The PDK used here is ASAP7 with modified .lib files: the timing, capacitance and power values were changed, while the .lef, .gds and wire RC files are unchanged. All results below are for the modified .lib, and differ from what the original PDK gives.

### config.mk
export PLATFORM = asap7
export DESIGN_NAME = rr_arbiter16
export DESIGN_NICKNAME = d
export VERILOG_FILES = /design/src/rtl/rr_arbiter16.sv
export SDC_FILE = /design/constraint.sdc
export NUM_CORES = 1
export LEC_CHECK = 0
export BC_NLDM_LIB_FILES = /design/modified/asap7sc7p5t_AO_RVT_FF_nldm_211120.lib /design/modified/asap7sc7p5t_INVBUF_RVT_FF_nldm_220122.lib /design/modified/asap7sc7p5t_OA_RVT_FF_nldm_211120.lib /design/modified/asap7sc7p5t_SIMPLE_RVT_FF_nldm_211120.lib /design/modified/asap7sc7p5t_SEQ_RVT_FF_nldm_220123.lib
export BUFFER_PORTS_ARGS = -buffer_cell BUFx4_ASAP7_75t_R
export CAP_MARGIN = 20
export CORE_MARGIN = 2
export CORE_UTILIZATION = 40
export CORNER = BC
export DETAILED_ROUTE_END_ITERATION = 6
export PLACE_DENSITY = 0.61
export REMOVE_ABC_BUFFERS = 1
export SYNTH_ARGS = -nofsm -noshare
export SYNTH_HDL_FRONTEND = slang
export SYNTH_SLANG_ARGS = --single-unit
### constraint.sdc
# times in ps, capacitances in fF
create_clock -name clk -period 588 [get_ports clk]
set_input_delay 58.8 -clock clk [delete_from_list [all_inputs] [get_ports clk]]
set_output_delay 58.8 -clock clk [all_outputs]
set_load 2 [all_outputs]
### src/rtl/rr_arbiter16.sv
// Sixteen-requester round-robin arbiter with a one-hot registered grant,
// a bounded hold time and one idle turnaround cycle between grants.
module rr_arbiter16 #(
  parameter int unsigned HOLD_MAX = 16
) (
  input  logic        clk,
  input  logic        rst,
  input  logic [15:0] req,
  input  logic        done,
  output logic [15:0] gnt,
  output logic [3:0]  gnt_id,
  output logic        gnt_valid,
  output logic        timeout
);

  typedef enum logic {
    ST_IDLE,
    ST_GRANT
  } state_t;

  localparam logic [7:0] HOLD_LAST = 8'(HOLD_MAX - 1);

  state_t      r_state;
  state_t      w_state_nxt;
  logic [3:0]  r_ptr;
  logic [3:0]  w_ptr_nxt;
  logic [3:0]  r_id;
  logic [3:0]  w_id_nxt;
  logic        r_valid;
  logic        w_valid_nxt;
  logic        r_timeout;
  logic        w_timeout_nxt;
  logic [7:0]  r_cnt;
  logic [7:0]  w_cnt_nxt;
  logic [15:0] r_gnt;
  logic [15:0] w_gnt_nxt;
  logic [3:0]  w_idx;
  logic [3:0]  w_winner;
  logic        w_found;
  logic        w_rel_normal;
  logic        w_rel_hold;

  // First requester at or after r_ptr, wrapping modulo 16.
  always_comb begin
    w_winner = '0;
    w_found  = 1'b0;
    w_idx    = '0;
    for (int unsigned k = 0; k < 16; k++) begin
      w_idx = r_ptr + 4'(k);
      if (!w_found && req[w_idx]) begin
        w_winner = w_idx;
        w_found  = 1'b1;
      end
    end
  end

  assign w_rel_normal = done | ~req[r_id];
  assign w_rel_hold   = (r_cnt == HOLD_LAST);

  always_comb begin
    w_state_nxt   = r_state;
    w_ptr_nxt     = r_ptr;
    w_id_nxt      = r_id;
    w_valid_nxt   = r_valid;
    w_cnt_nxt     = r_cnt;
    w_timeout_nxt = 1'b0;
    case (r_state)
      ST_IDLE: begin
        if (w_found) begin
          w_state_nxt = ST_GRANT;
          w_id_nxt    = w_winner;
          w_valid_nxt = 1'b1;
          w_ptr_nxt   = w_winner + 4'd1;
          w_cnt_nxt   = '0;
        end
      end
      ST_GRANT: begin
        if (w_rel_normal || w_rel_hold) begin
          w_state_nxt   = ST_IDLE;
          w_valid_nxt   = 1'b0;
          w_timeout_nxt = ~w_rel_normal;
        end else begin
          w_cnt_nxt = r_cnt + 8'd1;
        end
      end
      default: begin
        w_state_nxt = ST_IDLE;
        w_valid_nxt = 1'b0;
      end
    endcase
    // Decode from next-state values so the one-hot vector is itself a register.
    w_gnt_nxt = w_valid_nxt ? (16'h0001 << w_id_nxt) : '0;
  end

  always_ff @(posedge clk or posedge rst) begin
    if (rst) begin
      r_state   <= ST_IDLE;
      r_ptr     <= '0;
      r_id      <= '0;
      r_valid   <= 1'b0;
      r_timeout <= 1'b0;
      r_cnt     <= '0;
      r_gnt     <= '0;
    end else begin
      r_state   <= w_state_nxt;
      r_ptr     <= w_ptr_nxt;
      r_id      <= w_id_nxt;
      r_valid   <= w_valid_nxt;
      r_timeout <= w_timeout_nxt;
      r_cnt     <= w_cnt_nxt;
      r_gnt     <= w_gnt_nxt;
    end
  end

  assign gnt       = r_gnt;
  assign gnt_id    = r_id;
  assign gnt_valid = r_valid;
  assign timeout   = r_timeout;

endmodule
### asap7_excerpts/config.mk
# Some lines of asap7/config.mk
# A value set with ?= is a default, which the design's own settings replace.
export DONT_USE_CELLS          = *x1p*_ASAP7* *xp*_ASAP7*
export DONT_USE_CELLS          += SDF* ICG*
export IO_PLACER_H             ?= M4
export IO_PLACER_V             ?= M5
export MIN_ROUTING_LAYER       ?= M2
export MIN_CLK_ROUTING_LAYER   ?= M4
export MAX_ROUTING_LAYER       ?= M7
### asap7_excerpts/tech.lef
# Some lines of asap7/lef/asap7_tech_1x_201209.lef
LAYER M1
  TYPE ROUTING ;
  DIRECTION VERTICAL ;
  PITCH 0.036 ;
  WIDTH 0.018 ;
END M1
LAYER M2
  TYPE ROUTING ;
  DIRECTION HORIZONTAL ;
  WIDTH 0.018 ;
  PITCH 0.045 0.036 ;
END M2
LAYER M3
  TYPE ROUTING ;
  DIRECTION VERTICAL ;
  PITCH 0.036 ;
  WIDTH 0.018 ;
END M3
LAYER M4
  TYPE ROUTING ;
  DIRECTION HORIZONTAL ;
  PITCH 0.048 ;
  WIDTH 0.024 ;
END M4
LAYER M5
  TYPE ROUTING ;
  DIRECTION VERTICAL ;
  PITCH 0.048 ;
  WIDTH 0.024 ;
END M5
LAYER M6
  TYPE ROUTING ;
  DIRECTION HORIZONTAL ;
  PITCH 0.064 ;
  WIDTH 0.032 ;
END M6
LAYER M7
  TYPE ROUTING ;
  DIRECTION VERTICAL ;
  PITCH 0.064 ;
  WIDTH 0.032 ;
  TYPE ROUTING ;
  DIRECTION VERTICAL ;
END M7
# Some lines of asap7/lef/asap7sc7p5t_28_R_1x_220121a.lef
SITE asap7sc7p5t
  CLASS CORE ;
  SIZE 0.054 BY 0.270 ;
END asap7sc7p5t
### asap7_excerpts/setRC.tcl
# Some lines of asap7/setRC.tcl
# Resistance in kohm and capacitance in fF, per um of wire. Final timing uses extracted values instead.
set_layer_rc -layer M2 -resistance 4.62311E-02 -capacitance 1.84542E-01
set_layer_rc -layer M3 -resistance 3.63251E-02 -capacitance 1.53955E-01
set_layer_rc -layer M4 -resistance 2.03083E-02 -capacitance 1.89434E-01
set_layer_rc -layer M5 -resistance 1.93005E-02 -capacitance 1.71593E-01
set_layer_rc -layer M6 -resistance 1.18619E-02 -capacitance 1.76146E-01
set_layer_rc -layer M7 -resistance 1.25311E-02 -capacitance 1.47030E-01
set_wire_rc -signal -resistance 3.23151E-02 -capacitance 1.73323E-01
set_wire_rc -clock -resistance 5.13971E-02 -capacitance 1.44549E-01
### asap7_excerpts/modified/cells.lib
/* Modified .lib (not the original ASAP7 values) */
/* Excerpt of the modified library that the flow read. Cells: for some kinds of gate, the type with
   the most instances after synthesis (run 1). Some cells of the worst setup path after synthesis
   (run 1) are included. Delay tables are given for some arcs of that path, cut to the rows and
   columns near its slews and loads. Where several tables fit an arc's edges, the slowest sets its
   delay; tables that set no delay on this path are left out. Further tables are examples, with
   their first few index points only. All files have the units and conditions of the first. Other
   cells, attributes and tables are omitted. */
/* /design/modified/asap7sc7p5t_AO_RVT_FF_nldm_211120.lib (modified) */
library (asap7sc7p5t_AO_RVT_FF_nldm_211120) {
  delay_model : table_lookup;
  capacitive_load_unit (1,ff);
  leakage_power_unit : "1pW";
  time_unit : "1ps";
  voltage_unit : "1V";
  nom_voltage : 0.77;
  lu_table_template (delay_template_7x7_x1) {
    variable_1 : input_net_transition;
    variable_2 : total_output_net_capacitance;
  }
  cell (AO21x1_ASAP7_75t_R) {
    area : 0.08748;
    leakage_power () {
      value : 52.4897;
    }
    pin (Y) {
      direction : output;
      function : "(A1 * A2) + (B)";
      max_capacitance : 46.08;
    }
    pin (A1) {
      direction : input;
      capacitance : 0.533207;
    }
    pin (A2) {
      direction : input;
      capacitance : 0.545389;
    }
    pin (B) {
      direction : input;
      capacitance : 0.545638;
    }
  }
  cell (AO221x2_ASAP7_75t_R) {
    area : 0.16038;
    pin (Y) {
      direction : output;
      function : "(A1 * A2) + (B1 * B2) + (C)";
      max_capacitance : 92.16;
      timing () {
        related_pin : "C";
        timing_sense : positive_unate;
        timing_type : combinational;
        when : "(A1 * !A2 * B1 * !B2)";
        cell_fall (delay_template_7x7_x1) {
          index_1 ("5, 10, 20");
          index_2 ("1.44, 2.88, 5.76");
          values ( \
            "48.6522, 54.2608, 63.2535", \
            "50.8035, 56.4076, 65.4223", \
            "55.0914, 60.6966, 69.7169" \
          );
        }
      }
    }
    pin (A1) {
      direction : input;
      capacitance : 0.450592;
    }
    pin (A2) {
      direction : input;
      capacitance : 0.420909;
    }
    pin (B1) {
      direction : input;
      capacitance : 0.490741;
    }
    pin (B2) {
      direction : input;
      capacitance : 0.461933;
    }
    pin (C) {
      direction : input;
      capacitance : 0.459238;
    }
  }
}
/* /design/modified/asap7sc7p5t_INVBUF_RVT_FF_nldm_220122.lib (modified) */
library (asap7sc7p5t_INVBUF_RVT_FF_nldm_211120) {
  lu_table_template (delay_template_7x7_x1) {
    variable_1 : input_net_transition;
    variable_2 : total_output_net_capacitance;
  }
  cell (BUFx2_ASAP7_75t_R) {
    area : 0.0729;
    leakage_power () {
      value : 81.7599;
    }
    pin (Y) {
      direction : output;
      function : "A";
      max_capacitance : 92.16;
      timing () {
        related_pin : "A";
        timing_sense : positive_unate;
        timing_type : combinational;
        cell_fall (delay_template_7x7_x1) {
          index_1 ("10, 20, 40");
          index_2 ("2.88, 5.76");
          values ( \
            "23.2809, 28.3923", \
            "27.5122, 32.6272", \
            "34.1055, 39.3949" \
          );
        }
      }
    }
    pin (A) {
      direction : input;
      capacitance : 0.444322;
    }
  }
  cell (INVx1_ASAP7_75t_R) {
    area : 0.04374;
    leakage_power () {
      value : 20.222;
    }
    pin (Y) {
      direction : output;
      function : "!A";
      max_capacitance : 46.08;
      timing () {
        related_pin : "A";
        timing_sense : negative_unate;
        timing_type : combinational;
        cell_rise (delay_template_7x7_x1) {
          index_1 ("5, 10, 20");
          index_2 ("0.72, 1.44, 2.88");
          values ( \
            "8.70022, 12.0084, 18.4862", \
            "11.1761, 14.8254, 21.2741", \
            "14.6799, 19.5273, 27.1656" \
          );
        }
      }
    }
    pin (A) {
      direction : input;
      capacitance : 0.806785;
    }
  }
}
/* /design/modified/asap7sc7p5t_OA_RVT_FF_nldm_211120.lib (modified) */
library (asap7sc7p5t_OA_RVT_FF_nldm_211120) {
  lu_table_template (delay_template_7x7_x1) {
    variable_1 : input_net_transition;
    variable_2 : total_output_net_capacitance;
  }
  power_lut_template (power_template_7x7_x1) {
    variable_1 : input_transition_time;
    variable_2 : total_output_net_capacitance;
  }
  cell (OA211x2_ASAP7_75t_R) {
    area : 0.11664;
    leakage_power () {
      value : 69.2181;
    }
    pin (Y) {
      direction : output;
      function : "(A1 * B * C) + (A2 * B * C)";
      max_capacitance : 92.16;
      timing () {
        related_pin : "B";
        timing_sense : positive_unate;
        timing_type : combinational;
        when : "(A1 * A2 * C)";
        cell_fall (delay_template_7x7_x1) {
          index_1 ("5, 10, 20, 40");
          index_2 ("1.44, 2.88");
          values ( \
            "43.9819, 48.9337", \
            "46.7057, 51.6518", \
            "52.0854, 57.0385", \
            "64.0568, 68.9543" \
          );
        }
      }
      internal_power () {
        related_pin : "C";
        when : "(!A1 * A2 * B)";
        rise_power (power_template_7x7_x1) {
          index_1 ("5, 10");
          index_2 ("1.44, 2.88, 5.76");
          values ( \
            "0.174147, 0.1787, 0.185707", \
            "0.172532, 0.176931, 0.183998" \
          );
        }
      }
    }
    pin (A1) {
      direction : input;
      capacitance : 0.497873;
    }
    pin (A2) {
      direction : input;
      capacitance : 0.524785;
    }
    pin (B) {
      direction : input;
      capacitance : 0.402056;
    }
    pin (C) {
      direction : input;
      capacitance : 0.41148;
    }
  }
}
/* /design/modified/asap7sc7p5t_SIMPLE_RVT_FF_nldm_211120.lib (modified) */
library (asap7sc7p5t_SIMPLE_RVT_FF_nldm_250407) {
  lu_table_template (delay_template_7x7) {
    variable_1 : input_net_transition;
    variable_2 : total_output_net_capacitance;
  }
  power_lut_template (power_template_7x7) {
    variable_1 : input_transition_time;
    variable_2 : total_output_net_capacitance;
  }
  cell (AND2x2_ASAP7_75t_R) {
    area : 0.08748;
    cell_leakage_power : 50.2642;
    leakage_power () {
      value : 50.2642;
    }
    pin (Y) {
      direction : output;
      function : "(A * B)";
      max_capacitance : 92.16;
    }
    pin (A) {
      direction : input;
      capacitance : 0.542906;
    }
    pin (B) {
      direction : input;
      capacitance : 0.553931;
    }
  }
  cell (AND5x2_ASAP7_75t_R) {
    area : 0.2916;
    pin (Y) {
      direction : output;
      function : "(A * B * C * D * E)";
      max_capacitance : 368.64;
      timing () {
        related_pin : "C";
        timing_sense : positive_unate;
        timing_type : combinational;
        cell_fall (delay_template_7x7) {
          index_1 ("20, 40, 80");
          index_2 ("5.76, 11.52");
          values ( \
            "48.6768, 60.4859", \
            "58.7075, 70.541", \
            "73.2235, 85.3066" \
          );
        }
      }
    }
    pin (A) {
      direction : input;
      capacitance : 1.04316;
    }
    pin (B) {
      direction : input;
      capacitance : 0.997056;
    }
    pin (C) {
      direction : input;
      capacitance : 1.02757;
    }
    pin (D) {
      direction : input;
      capacitance : 0.995606;
    }
    pin (E) {
      direction : input;
      capacitance : 0.984355;
    }
  }
  cell (NAND2x1_ASAP7_75t_R) {
    area : 0.08748;
    cell_leakage_power : 36.5114;
    leakage_power () {
      value : 36.5114;
    }
    pin (Y) {
      direction : output;
      function : "(!A) + (!B)";
      max_capacitance : 46.08;
      timing () {
        related_pin : "A";
        timing_sense : negative_unate;
        timing_type : combinational;
        cell_rise (delay_template_7x7) {
          index_1 ("5, 10");
          index_2 ("0.72, 1.44");
          values ( \
            "12.3304, 15.5139", \
            "14.9364, 18.139" \
          );
        }
      }
      internal_power () {
        related_pin : "B";
        rise_power (power_template_7x7) {
          index_1 ("5, 10, 20");
          index_2 ("0.72, 1.44");
          values ( \
            "0.181294, 0.198213", \
            "0.165351, 0.18003", \
            "0.159715, 0.168496" \
          );
        }
      }
    }
    pin (A) {
      direction : input;
      capacitance : 1.04661;
    }
    pin (B) {
      direction : input;
      capacitance : 1.04813;
    }
  }
  cell (NOR2x1_ASAP7_75t_R) {
    area : 0.08748;
    cell_leakage_power : 43.1205;
    leakage_power () {
      value : 43.1205;
    }
    pin (Y) {
      direction : output;
      function : "(!A * !B)";
      max_capacitance : 46.08;
      timing () {
        related_pin : "A";
        timing_sense : negative_unate;
        timing_type : combinational;
        cell_rise (delay_template_7x7) {
          index_1 ("20, 40");
          index_2 ("0.72, 1.44, 2.88");
          values ( \
            "11.9137, 14.8059, 19.9403", \
            "14.5395, 18.0981, 24.2408" \
          );
        }
      }
    }
    pin (A) {
      direction : input;
      capacitance : 1.23107;
    }
    pin (B) {
      direction : input;
      capacitance : 1.24773;
    }
  }
  cell (OR3x1_ASAP7_75t_R) {
    area : 0.08748;
    cell_leakage_power : 54.605;
    leakage_power () {
      value : 54.605;
    }
    pin (Y) {
      direction : output;
      function : "(A) + (B) + (C)";
      max_capacitance : 46.08;
    }
    pin (A) {
      direction : input;
      capacitance : 0.516419;
    }
    pin (B) {
      direction : input;
      capacitance : 0.484418;
    }
    pin (C) {
      direction : input;
      capacitance : 0.510552;
    }
  }
  cell (OR4x1_ASAP7_75t_R) {
    area : 0.10206;
    pin (Y) {
      direction : output;
      function : "(A) + (B) + (C) + (D)";
      max_capacitance : 46.08;
      timing () {
        related_pin : "B";
        timing_sense : positive_unate;
        timing_type : combinational;
        cell_fall (delay_template_7x7) {
          index_1 ("20, 40, 80");
          index_2 ("1.44, 2.88");
          values ( \
            "35.3365, 40.9333", \
            "40.0506, 45.7322", \
            "47.3569, 53.1804" \
          );
        }
      }
    }
    pin (A) {
      direction : input;
      capacitance : 0.518975;
    }
    pin (B) {
      direction : input;
      capacitance : 0.48478;
    }
    pin (C) {
      direction : input;
      capacitance : 0.483744;
    }
    pin (D) {
      direction : input;
      capacitance : 0.49805;
    }
  }
  cell (TIEHIx1_ASAP7_75t_R) {
    area : 0.04374;
    cell_leakage_power : 0.622689;
    leakage_power () {
      value : 0.622689;
    }
    pin (H) {
      direction : output;
      function : "1";
    }
  }
  cell (XNOR2x2_ASAP7_75t_R) {
    area : 0.16038;
    cell_leakage_power : 66.377;
    leakage_power () {
      value : 66.377;
    }
    pin (Y) {
      direction : output;
      function : "(A * B) + (!A * !B)";
      max_capacitance : 92.16;
      timing () {
        related_pin : "A";
        timing_sense : negative_unate;
        timing_type : combinational;
        when : "!B";
        cell_fall (delay_template_7x7) {
          index_1 ("20, 40, 80");
          index_2 ("5.76, 11.52");
          values ( \
            "59.9281, 72.5266", \
            "65.4578, 78.0748", \
            "73.081, 85.6849" \
          );
        }
      }
    }
    pin (A) {
      direction : input;
      capacitance : 1.03895;
    }
    pin (B) {
      direction : input;
      capacitance : 0.973766;
    }
  }
}
/* /design/modified/asap7sc7p5t_SEQ_RVT_FF_nldm_220123.lib (modified) */
library (asap7sc7p5t_SEQ_RVT_FF_nldm_220123) {
  lu_table_template (delay_template_7x7) {
    variable_1 : input_net_transition;
    variable_2 : total_output_net_capacitance;
  }
  power_lut_template (passive_power_template_7x1) {
    variable_1 : input_transition_time;
  }
  cell (DFFASRHQNx1_ASAP7_75t_R) {
    area : 0.37908;
    leakage_power () {
      value : 139.19;
    }
    pin (QN) {
      direction : output;
      function : "IQN";
      max_capacitance : 46.08;
      timing () {
        related_pin : "CLK";
        timing_sense : non_unate;
        timing_type : rising_edge;
        cell_rise (delay_template_7x7) {
          index_1 ("5, 10");
          index_2 ("0.72, 1.44");
          values ( \
            "39.1605, 42.9043", \
            "40.7665, 44.5211" \
          );
        }
      }
    }
    pin (CLK) {
      direction : input;
      capacitance : 0.553467;
      internal_power () {
        when : "(!D * !RESETN * !SETN * !QN)";
        rise_power (passive_power_template_7x1) {
          index_1 ("5, 10");
          values ( \
            "0.364605, 0.359329" \
          );
        }
      }
    }
    pin (D) {
      direction : input;
      capacitance : 0.685772;
    }
    pin (RESETN) {
      direction : input;
      capacitance : 0.8832;
    }
    pin (SETN) {
      direction : input;
      capacitance : 1.28091;
    }
    ff (IQN,IQNN) {
      clear : "!SETN";
      clocked_on : "CLK";
      next_state : "!D";
      preset : "!RESETN";
    }
  }
}
(results with the modified .lib)
The excerpt's cells in the synthesized netlist (run 1)
{"cell": "NAND2x1", "n": 51, "area_um2": 4.461}
{"cell": "INVx1", "n": 51, "area_um2": 2.231}
{"cell": "OA211x2", "n": 46, "area_um2": 5.365}
{"cell": "OR3x1", "n": 45, "area_um2": 3.937}
{"cell": "AND2x2", "n": 44, "area_um2": 3.849}
{"cell": "DFFASRHQNx1", "n": 35, "area_um2": 13.268}
{"cell": "NOR2x1", "n": 24, "area_um2": 2.100}
{"cell": "BUFx2", "n": 20, "area_um2": 1.458}
{"cell": "AO21x1", "n": 19, "area_um2": 1.662}
{"cell": "OR4x1", "n": 18, "area_um2": 1.837}
{"cell": "XNOR2x2", "n": 12, "area_um2": 1.925}
{"cell": "AND5x2", "n": 1, "area_um2": 0.292}
{"cell": "AO221x2", "n": 1, "area_um2": 0.160}
{"cell": "TIEHIx1", "n": 1, "area_um2": 0.044}
{"cell": "other types (33)", "n": 202, "area_um2": 25.690}
{"cell": "total", "n": 570, "area_um2": 68.278}

Worst setup path after synthesis (run 1), arc by arc
OpenSTA, ideal clock, no wires.
{"block": "synth_launch", "kind": "register to register", "launch_clk_at_ps": 0.0}
{"cell": "DFFASRHQNx1", "arc": "CLK to QN", "edges": "rise to rise", "in_slew_ps": 0.0, "load_fF": 1.38, "cell_delay_ps": 41.0, "t_out_ps": 41.0}
{"cell": "BUFx4f", "arc": "A to Y", "edges": "rise to rise", "in_slew_ps": 19.1, "load_fF": 8.42, "cell_delay_ps": 27.6, "t_out_ps": 68.6}
{"cell": "BUFx3", "arc": "A to Y", "edges": "rise to rise", "in_slew_ps": 21.5, "load_fF": 8.37, "cell_delay_ps": 31.1, "t_out_ps": 99.7}
{"cell": "XNOR2x2", "arc": "A to Y", "edges": "rise to fall", "in_slew_ps": 27.0, "load_fF": 5.81, "cell_delay_ps": 62.0, "t_out_ps": 161.7}
{"cell": "AND2x4", "arc": "A to Y", "edges": "fall to fall", "in_slew_ps": 33.0, "load_fF": 3.11, "cell_delay_ps": 38.1, "t_out_ps": 199.7}
{"cell": "AO22x2", "arc": "A1 to Y", "edges": "fall to fall", "in_slew_ps": 14.2, "load_fF": 1.82, "cell_delay_ps": 42.1, "t_out_ps": 241.9}
{"cell": "AO221x2", "arc": "C to Y", "edges": "fall to fall", "in_slew_ps": 17.9, "load_fF": 4.02, "cell_delay_ps": 63.4, "t_out_ps": 305.3}
{"cell": "OR4x1", "arc": "B to Y", "edges": "fall to fall", "in_slew_ps": 32.9, "load_fF": 2.79, "cell_delay_ps": 43.7, "t_out_ps": 348.9}
{"cell": "BUFx6f", "arc": "A to Y", "edges": "fall to fall", "in_slew_ps": 24.6, "load_fF": 6.26, "cell_delay_ps": 26.1, "t_out_ps": 375.1}
{"cell": "OA33x2", "arc": "A3 to Y", "edges": "fall to fall", "in_slew_ps": 12.5, "load_fF": 0.40, "cell_delay_ps": 48.1, "t_out_ps": 423.2}
{"cell": "OA211x2", "arc": "B to Y", "edges": "fall to fall", "in_slew_ps": 16.1, "load_fF": 1.58, "cell_delay_ps": 50.5, "t_out_ps": 473.7}
{"cell": "AND5x2", "arc": "C to Y", "edges": "fall to fall", "in_slew_ps": 20.3, "load_fF": 3.84, "cell_delay_ps": 44.9, "t_out_ps": 518.5}
{"cell": "OR4x1", "arc": "A to Y", "edges": "fall to fall", "in_slew_ps": 23.6, "load_fF": 0.44, "cell_delay_ps": 30.0, "t_out_ps": 548.5}
{"cell": "BUFx2", "arc": "A to Y", "edges": "fall to fall", "in_slew_ps": 10.4, "load_fF": 4.92, "cell_delay_ps": 27.1, "t_out_ps": 575.6}
{"cell": "NOR2x1", "arc": "A to Y", "edges": "fall to rise", "in_slew_ps": 20.7, "load_fF": 0.69, "cell_delay_ps": 11.9, "t_out_ps": 587.5}
{"block": "synth_capture", "arrival_time_ps": 587.5, "required_ps": 571.5, "setup_slack_ps": -15.9}

(results with the modified .lib)
==> impl_results.md, run 1 <==
* Status: finished, violations left
* Failing checks: negative setup slack
* Fmax at approximately 1700 MHz
* Relative slew slack at a little under two fifths
* GRT Resource Usage Total at slightly above 8%
* Register area share after synthesis at about a fifth
* Clock tree root buffer cell: BUFx4
* Post-route DRC at 0
* # nets final at 871
* Ys Warns at 1
* CTS tree: done
* RSZ-0062 raised after global routing: true
* Min Hold Slack at between 50 and 60 ps
* WS Path Type: flip-flop to flip-flop
* Die height at 17.1 um
* Area delta synth->final at 43.2%
* Initial Utilization at between 40% and 50%
* Die Area at just under 300 sq um
* Placer Congestion at roughly 0.6
* Layout Skew at roughly 3.8 ps
* Post-DRT Antenna Nets at 0
* Register clock-pin slew on the reported worst setup and hold paths at 26 ps
* Finished Core Util at around three fifths
* Cell area after synthesis at 68.3 sq um
* Share of flip-flops with an asynchronous set or reset at 100%
* XOR/XNOR Fraction of Synth Area at 4.46%
* Synth Flop Type: DFFASRHQNx1
* Crit Path Max Fanout at 7
* Clock Path Buffers at 2
* Ports at approximately 40
* Setup TNS at -19.0 ps
* Fill cells at 882
* Drt first pass iters at 4
* PortBufs at 40
* Area taken by flip-flops and latches at ~13 sq um
* Commonest non-fill, non-tap cell in the layout: BUFx3
* Largest family of logic cells by synthesized area: simple AND/OR/NAND/NOR gates
* Adder-cell share of the synthesized area at 0%
* Flops & latches, synth at 35
* Wire per inst at about 2.1 um
* Tcrit/Tclk final at 101%
* Post-route M2 wirelength at between 700 and 800 um
* Post-synthesis simple-gate area fraction at a little under two fifths
* Die width at about 17 um
* CORE AREA at about 160 sq um
* Most frequent cells in the layout: BUFx3, INVx1, NAND2x1
* Complex-gate fraction of the synthesized area at between 30% and 40%
* Cell Area, Placed at between 90 and 100 sq um
* Clock Latency Late Sink at between 50 and 60 ps
* DRT iter0 DRCs at ~140
* M3 WL at 1060 um
* Slew Limit Fails at 0
* Num rows at 47
* Mean Syn Cell Area at 0.120 sq um
* H-Tree Depth at 2
* Vias in the first global route at between 6k and 7k
* Endpoints failing setup at 12
* Gr ovfl total at 0
* Final Hold Violating Endpoints at 0
* Detail-routed via count per cell at between 7 and 8
* Sink Count at 35
* Max-cap violations at 0
* WL final at 2040 um
* Cell variety after synth at 47
* CP Data Arrival Time at roughly 640 ps
* Worst Tran Pin Value at approximately 200 ps
* Crit path capture type: flip-flop
* Syn Inst Count at 570
* Crit path time final at between 500 and 600 ps
* Global-route wire length before repair at between 3000 and 4000 um
* Ant diodes at 0
* Hold Path Class: primary input to flip-flop
* WP data required at about 630 ps
* Multi-input gate area in the final layout at 51.4 sq um
* HPWL Detailed at 1690 um
* CTS buffer count at 5
* Share of cells above drive strength 1 at around 55%
* CP Launch Type: flip-flop
* Worst setup margin at -3.37 ps
* M4 wire length at between 150 and 200 um
* Design Area, Final at 97.8 sq um
* Vias at 6852
* Largest net degree at the start of global routing at 36
what timing repair did:
action / in CTS / in global routing
setup endpoints to repair: 21 / 25
pin swaps: 27 / 32
resized for setup: 11 / 19
hold buffers: 0 / 0
setup buffers: 26 / 7
cloned: 2 / 0
per-stage QoR:
step	setup slack, ps	instances
after floorplan	-230	573
after detailed placement	-17.9	904
after global placement	-14.9	904
after CTS	-6.08	940
final	-3.37	947
after global routing	-14.9	947
cell usage after synthesis, types with 9 or more instances:
master / instances / area, sq um
AND3x1: 28 / 2.45
OA21x2: 20 / 2.04
AO21x1: 19 / 1.66
AND2x2: 44 / 3.85
BUFx2: 20 / 1.46
XNOR2x2: 12 / 1.92
AOI22x1: 9 / 1.31
AND5x1: 10 / 1.17
OR4x1: 18 / 1.84
OAI21x1: 16 / 1.87
OA211x2: 46 / 5.37
INVx1: 51 / 2.23
NAND2x1: 51 / 4.46
DFFASRHQNx1: 35 / 13.3
OR2x2: 10 / 0.875
NOR2x1: 24 / 2.10
OR3x1: 45 / 3.94
flip-flops by register name, summed over array words and instances (netlist names):
name / count
gnt: 16
gnt_valid: 1
r_state: 1
r_cnt: 8
r_ptr: 4
timeout: 1
gnt_id: 4
routing by layer:
layer	vias up	track usage, %	share of wire, %
M4	34	1.62	9.4
M6	0	0	0
M7	-	0	0
M1	2643	-	-
M3	440	18.6	52
M2	3735	18.0	36
M5	0	1.46	2.1
area by class of cell:
type,count,area share [%]
Tie cell,35,1.57
Inverter,56,2.62
Clock buffer,6,0.641
Clock inverter,2,0.149
Timing Repair Buffer,271,26.1
Multi-Input combinational cell,448,52.5
Sequential cell,35,13.6
Tap cell,94,2.80
worst max-delay path: stages (launching register included):
cell	delay, ps
DFFASRHQNx1	57
BUFx6f	27
AO21x1	29
XNOR2x2	56
AND2x4	36
AO22x2	40
AO221x2	58
OR4x1	47
BUFx6f	28
OR5x1	39
AND5x2	43
AO31x2	37
BUFx3	24
BUFx6f	17
OR2x2	23
NOR2x1	11
kinds of logic after synthesis:
family                    Yosys count
AOI/OAI and AO/OA                 165
xor gates and xnor gates           19
buffers and inverters              87
DFF                                35
other                               1
and+or+nand+nor                   263
path summary, 6_finish.rpt:
kind	cells after the start	slack, ps	end	from
max	15	-3	gnt[7]$_DFF_PP0_	r_ptr[0]$_DFFE_PP0P_
min	4	57	timeout$_DFF_PP0_	done
max reg2reg	15	-3	gnt[7]$_DFF_PP0_	r_ptr[0]$_DFFE_PP0P_
min reg2reg	2	68	timeout$_DFF_PP0_	r_state$_DFF_PP0_
max in group asynchronous	2	495	r_ptr[3]$_DFFE_PP0P_	rst
min in group asynchronous	2	62	r_cnt[7]$_DFFE_PP0P_	rst
Power of run 1 is left out: the tool's default activity adds up to more than one toggle a clock period on the data nets, which glitch-free logic cannot reach.
==> run 2, diff against run 1 <==
--- a/config.mk
+++ b/config.mk
@@ -13,6 +13,7 @@
 export CORNER = BC
 export DETAILED_ROUTE_END_ITERATION = 6
 export PLACE_DENSITY = 0.61
+export RECOVER_POWER = 100
 export REMOVE_ABC_BUFFERS = 1
 export SYNTH_ARGS = -nofsm -noshare
 export SYNTH_HDL_FRONTEND = slang
(results with the modified .lib)
==> impl_results.md, run 2 (synthesized netlist as in run 1, its figures left out) <==
* Status: finished, violations left
* Failing checks: max-slew violations, negative setup slack
* Placer Congestion at 0.615 (unchanged)
* HPWL Detailed at 1690 um (unchanged)
* GRT Resource Usage Total at 8.31% (unchanged)
* Die width at 17.1 um (unchanged)
* Hold_buf cts at 0 (unchanged)
* Initial Utilization at 41.5% (unchanged)
* Reg-to-reg critical path startpoint: r_ptr[0]$_DFFE_PP0P_
* Sink Count at 35 (unchanged)
* Critical Path Start: r_ptr[0]$_DFFE_PP0P_
* Drt first pass iters at 4 (unchanged)
* Tcrit/Tclk final at 101% (unchanged)
* Clock Latency Late Sink at 58 ps (about the same)
* Clock Path Buffers at 2 (unchanged)
* Final Instance Count excl. Fillers at 947 (unchanged)
* CTS tree: done
* WS Path Type: flip-flop to flip-flop
* Wire per inst at 2.15 um (unchanged)
* # nets final at 871 (unchanged)
* Post-DRT Antenna Nets at 0 (unchanged)
* RSZ-0062 raised after global routing: true
* Fill cells at 884 (+0.23%)
* Ports at 41 (unchanged)
* Min Hold Slack at 57.5 ps (unchanged)
* Most frequent cells in the layout: BUFx3, INVx1, NAND2x1
* Area delta synth->final at 43.2% (about the same)
* Die Area at 291 sq um (unchanged)
* Detail-routed via count per cell at 7.23 (-0.12%)
* Die height at 17.1 um (unchanged)
* Final Hold Violating Endpoints at 0 (unchanged)
* Commonest non-fill, non-tap cell in the layout: BUFx3
* Placed cell count at 904 (unchanged)
* Post-route M2 wirelength at 737 um (+0.14%)
* M4 wire length at 192 um (unchanged)
* Hold Path Class: primary input to flip-flop
* Global-route wire length before repair at 3140 um (unchanged)
* Crit path time final at 591 ps (unchanged)
* WP data required at 632 ps (about the same)
* Worst Tran Pin Value at 388 ps (+191 ps)
* CP Launch Type: flip-flop
* Ant diodes at 0 (unchanged)
* Max-cap violations at 0 (unchanged)
* Vias in the first global route at 6250 (unchanged)
* Fmax at 1690 MHz (unchanged)
* H-Tree Depth at 2 (unchanged)
* DRT iter0 DRCs at 141 (unchanged)
* PortBufs at 40 (unchanged)
* Clock tree root buffer cell: BUFx4
* Setup TNS at -19.3 ps (-0.260 ps)
* Relative slew slack at -21.2% (-60 points)
* Post-route DRC at 0 (unchanged)
* Max reg flops at 16 (unchanged)
* Share of cells above drive strength 1 at 54.9% (-0.12 points)
* Crit Path Max Fanout at 7 (unchanged)
* Crit path capture type: flip-flop
* Largest net degree at the start of global routing at 36 (unchanged)
* Vias at 6844 (-0.12%)
* Layout Skew at 3.78 ps (unchanged)
* Endpoints failing setup at 12 (unchanged)
* Register clock-pin slew on the reported worst setup and hold paths at 26 ps (about the same)
* Finished Core Util at 59.4% (about the same)
* CP Data Arrival Time at 635 ps (about the same)
* M3 WL at 1060 um (unchanged)
* Worst setup margin at -3.37 ps (unchanged)
* Gr ovfl total at 0 (unchanged)
* WL final at 2040 um (unchanged)
* CORE AREA at 164 sq um (unchanged)
* CTS buffer count at 5 (unchanged)
* Slew Limit Fails at 36 (+36)
* Num rows at 47 (unchanged)
* HP Start: done
-- run 2: cell types whose count changed in the layout (fill, tap and decap cells not counted) --
cell	change
INVx2	-1
BUFx3	-1
INVx1	+1
BUFx2	+1
-- run 2: area by class of cell --
cell class	count	area, sq um	area share (%)
inverter	56	2.55	2.61
tap	94	2.74	2.80
multi-input combinational	448	51.4	52.5
tie	35	1.53	1.57
sequential	35	13.3	13.6
clock inverter	2	0.146	0.149
clock buffer	6	0.627	0.641
timing repair buffer	271	25.5	26.1
-- run 2: per-stage QoR --
| step | setup WS, ps | instance area, sq um |
|---|---|---|
| final | -3.37 | 97.8 |
| after global routing | -14.9 | 97.8 |
| after CTS | -6.08 | 96.0 |
| after detailed placement | -17.9 | 91.8 |
| after global placement | -14.9 | 91.8 |
| after floorplan | -230 | 67.1 |
-- run 2: final timing paths --
path	endpoint	slack, ps	cells past startpoint
min	timeout$_DFF_PP0_	57	4
max in group asynchronous	r_ptr[3]$_DFFE_PP0P_	422	2
min reg2reg	timeout$_DFF_PP0_	68	2
min in group asynchronous	r_cnt[7]$_DFFE_PP0P_	115	2
max	gnt[7]$_DFF_PP0_	-3	15
max reg2reg	gnt[7]$_DFF_PP0_	-3	15
-- run 2: critical path: stages, from the launching register on --
cell,delay (ps)
DFFASRHQNx1,57
BUFx6f,27
AO21x1,29
XNOR2x2,56
AND2x4,36
AO22x2,40
AO221x2,58
OR4x1,47
BUFx6f,28
OR5x1,39
AND5x2,43
AO31x2,37
BUFx3,24
BUFx6f,17
OR2x2,23
NOR2x1,11
-- run 2: what timing repair did --
action | 4_1_cts | 5_1_grt
gates resized for setup | 11 | 19
endpoints found under the hold margin | 0 | 0
setup endpoints to repair | 21 | 25
pin swaps | 27 | 32
gates cloned | 2 | 0
setup buffers | 26 | 7
-- run 2: metal layers --
metal  part of all wire [%]  track usage (%)  up-vias
M4                      9.4             1.62       32
M6                        0                0        0
M7                        0                0        -
M2                       36             18.0     3733
M5                      2.1             1.46        0
M3                       52             18.6      436
M1                        -                -     2643
Power of run 2 is left out for the same reason.
==> run 3, diff against run 2 <==
--- a/config.mk
+++ b/config.mk
@@ -15,6 +15,7 @@
 export PLACE_DENSITY = 0.61
 export RECOVER_POWER = 100
 export REMOVE_ABC_BUFFERS = 1
+export SKIP_LAST_GASP = 1
 export SYNTH_ARGS = -nofsm -noshare
 export SYNTH_HDL_FRONTEND = slang
 export SYNTH_SLANG_ARGS = --single-unit
(results with the modified .lib)
==> impl_results.md, run 3 (synthesized netlist as in run 1, its figures left out) <==
* CTS tree: done
* Layout Skew at 3.75 ps (-0.0280 ps)
* Gr ovfl total at 0 (unchanged)
* Top delay family on crit path: buffers and inverters
* CTS buffer count at 5 (unchanged)
* RSZ-0062 raised after global routing: true
* Max-cap violations at 0 (unchanged)
* Sink Count at 35 (unchanged)
* Share of cells above drive strength 1 at 54.9% (unchanged)
* Crit path time final at 592 ps (+0.778 ps)
* Detail-routed via count per cell at 7.21 (-0.19%)
* Status: finished, violations left
* Die width at 17.1 um (unchanged)
* Worst Tran Pin Value at 388 ps (+0.0179 ps)
* Crit path capture type: flip-flop
* Critical path's most frequent cell: BUFx3
* Commonest non-fill, non-tap cell in the layout: BUFx3
* Fill cells at 883 (-0.11%)
* Wire per inst at 2.14 um (-0.34%)
* Ports at 41 (unchanged)
* Worst path cell trace: BUFx6f, BUFx3, BUFx3, OA211x2, BUFx3, OR3x1, AND2x2, BUFx3, AOI21x1, BUFx3, NAND2x1, OA33x2, AND5x2, AO31x2, BUFx3, BUFx6f, OR2x2, NOR2x1
* Worst path max stage delay at 58 ps (about the same)
* CP Launch Type: flip-flop
* Ant diodes at 0 (unchanged)
* Slew Limit Fails at 36 (unchanged)
* Hold Path Class: primary input to flip-flop
* Post-DRT Antenna Nets at 0 (unchanged)
* Post-route DRC at 0 (unchanged)
* Clock Latency Late Sink at 58 ps (about the same)
* GRT Resource Usage Total at 8.31% (unchanged)
* Max reg flops at 16 (unchanged)
* Initial Utilization at 41.5% (unchanged)
* Global-route wire length before repair at 3140 um (unchanged)
* Crit Path Max Fanout at 10 (+3)
* Vias at 6831 (-0.19%)
* Clock tree root buffer cell: BUFx4
* Most frequent cells in the layout: BUFx3, INVx1, NAND2x1
* CP Data Arrival Time at 636 ps (about the same)
* Failing checks: max-slew violations, negative setup slack
* WS Path Type: flip-flop to flip-flop
* # nets final at 871 (unchanged)
* Area delta synth->final at 43.0% (about the same)
* Clock Path Buffers at 2 (unchanged)
* Crit path max-delay cell type: DFFASRHQNx1
* Die Area at 291 sq um (unchanged)
* CORE AREA at 164 sq um (unchanged)
* Endpoints failing setup at 12 (unchanged)
* Hold_buf cts at 0 (unchanged)
* DRT iter0 DRCs at 121 (-14%)
* Placer Congestion at 0.615 (unchanged)
* Num rows at 47 (unchanged)
* Fmax at 1690 MHz (-0.13%)
* Crit path buffers/inverters at 8 (+4)
* WL final at 2030 um (-0.34%)
* Drt first pass iters at 4 (unchanged)
* Die height at 17.1 um (unchanged)
* Largest net degree at the start of global routing at 36 (unchanged)
* Relative slew slack at -21.3% (about the same)
* Vias in the first global route at 6250 (unchanged)
* WP data required at 632 ps (about the same)
* Final Hold Violating Endpoints at 0 (unchanged)
* HPWL Detailed at 1690 um (unchanged)
* Register clock-pin slew on the reported worst setup and hold paths at 26 ps (about the same)
* H-Tree Depth at 2 (unchanged)
* Tcrit/Tclk final at 101% (+0.13 points)
* Worst setup margin at -4.15 ps (-0.778 ps)
* PortBufs at 40 (unchanged)
* Min Hold Slack at 57.5 ps (+0.0436 ps)
[run 3: cell types whose count changed in the layout (fill, tap and decap cells not counted)]
cell and delta:
OR2x6 -1, OR2x2 +1
[run 3: through the flow]
step	instance area, sq um	utilization [%]	std cells	setup TNS [ps]	setup slack [ps]
global placement	91.8	55.8	904	-108	-14.9
global route	97.7	59.4	947	-196	-14.9
CTS	96.0	58.4	940	-50.8	-6.08
detailed placement	91.8	55.8	904	-136	-17.9
finish	97.7	59.4	947	-20.2	-4.15
floorplan	67.1	-	573	-6609	-230
[run 3: worst register-to-register path, delay by kind of cell (launching register included)]
| family | cells | stage delay [ps] |
|---|---|---|
| buffers and inverters | 8 | 193 |
| AOI/OAI and AO/OA | 4 | 184 |
| and+or+nand+nor | 6 | 144 |
| DFF | 1 | 58 |
[run 3: layout make-up]
type	instances	area, sq um	share of cell area (%)
multi-input combinational	448	51.3	52.5
timing repair buffer	271	25.5	26.2
tie	35	1.53	1.57
clock buffer	6	0.627	0.642
sequential	35	13.3	13.6
tap	94	2.74	2.81
inverter	56	2.55	2.61
clock inverter	2	0.146	0.149
[run 3: timing repair]
item | 4_1_cts | 5_1_grt
gates cloned | 2 | 0
endpoints found under the setup margin | 21 | 25
pin swaps | 27 | 32
setup buffers | 26 | 7
resized for setup | 11 | 18
[run 3: routing by layer]
metal / track usage, % / vias up / routed length, um
M5: 1.46 / 0 / 45
M3: 18.6 / 433 / 1050
M1: - / 2643 / -
M4: 1.62 / 36 / 198
M6: 0 / 0 / 0
M7: 0 / - / 0
M2: 18.0 / 3719 / 731
[run 3: path summary, 6_finish.rpt]
path                                      start  slack, ps                    to  cells past startpoint
hold reg to reg               r_state$_DFF_PP0_         68     timeout$_DFF_PP0_                      2
setup reg to reg           r_ptr[0]$_DFFE_PP0P_         -4      gnt[7]$_DFF_PP0_                     18
max in group asynchronous                   rst        422  r_ptr[3]$_DFFE_PP0P_                      2
hold / removal                             done         58     timeout$_DFF_PP0_                      4
min in group asynchronous                   rst        115  r_cnt[7]$_DFFE_PP0P_                      2
setup / recovery           r_ptr[0]$_DFFE_PP0P_         -4      gnt[7]$_DFF_PP0_                     18
Power of run 3 is left out for the same reason.
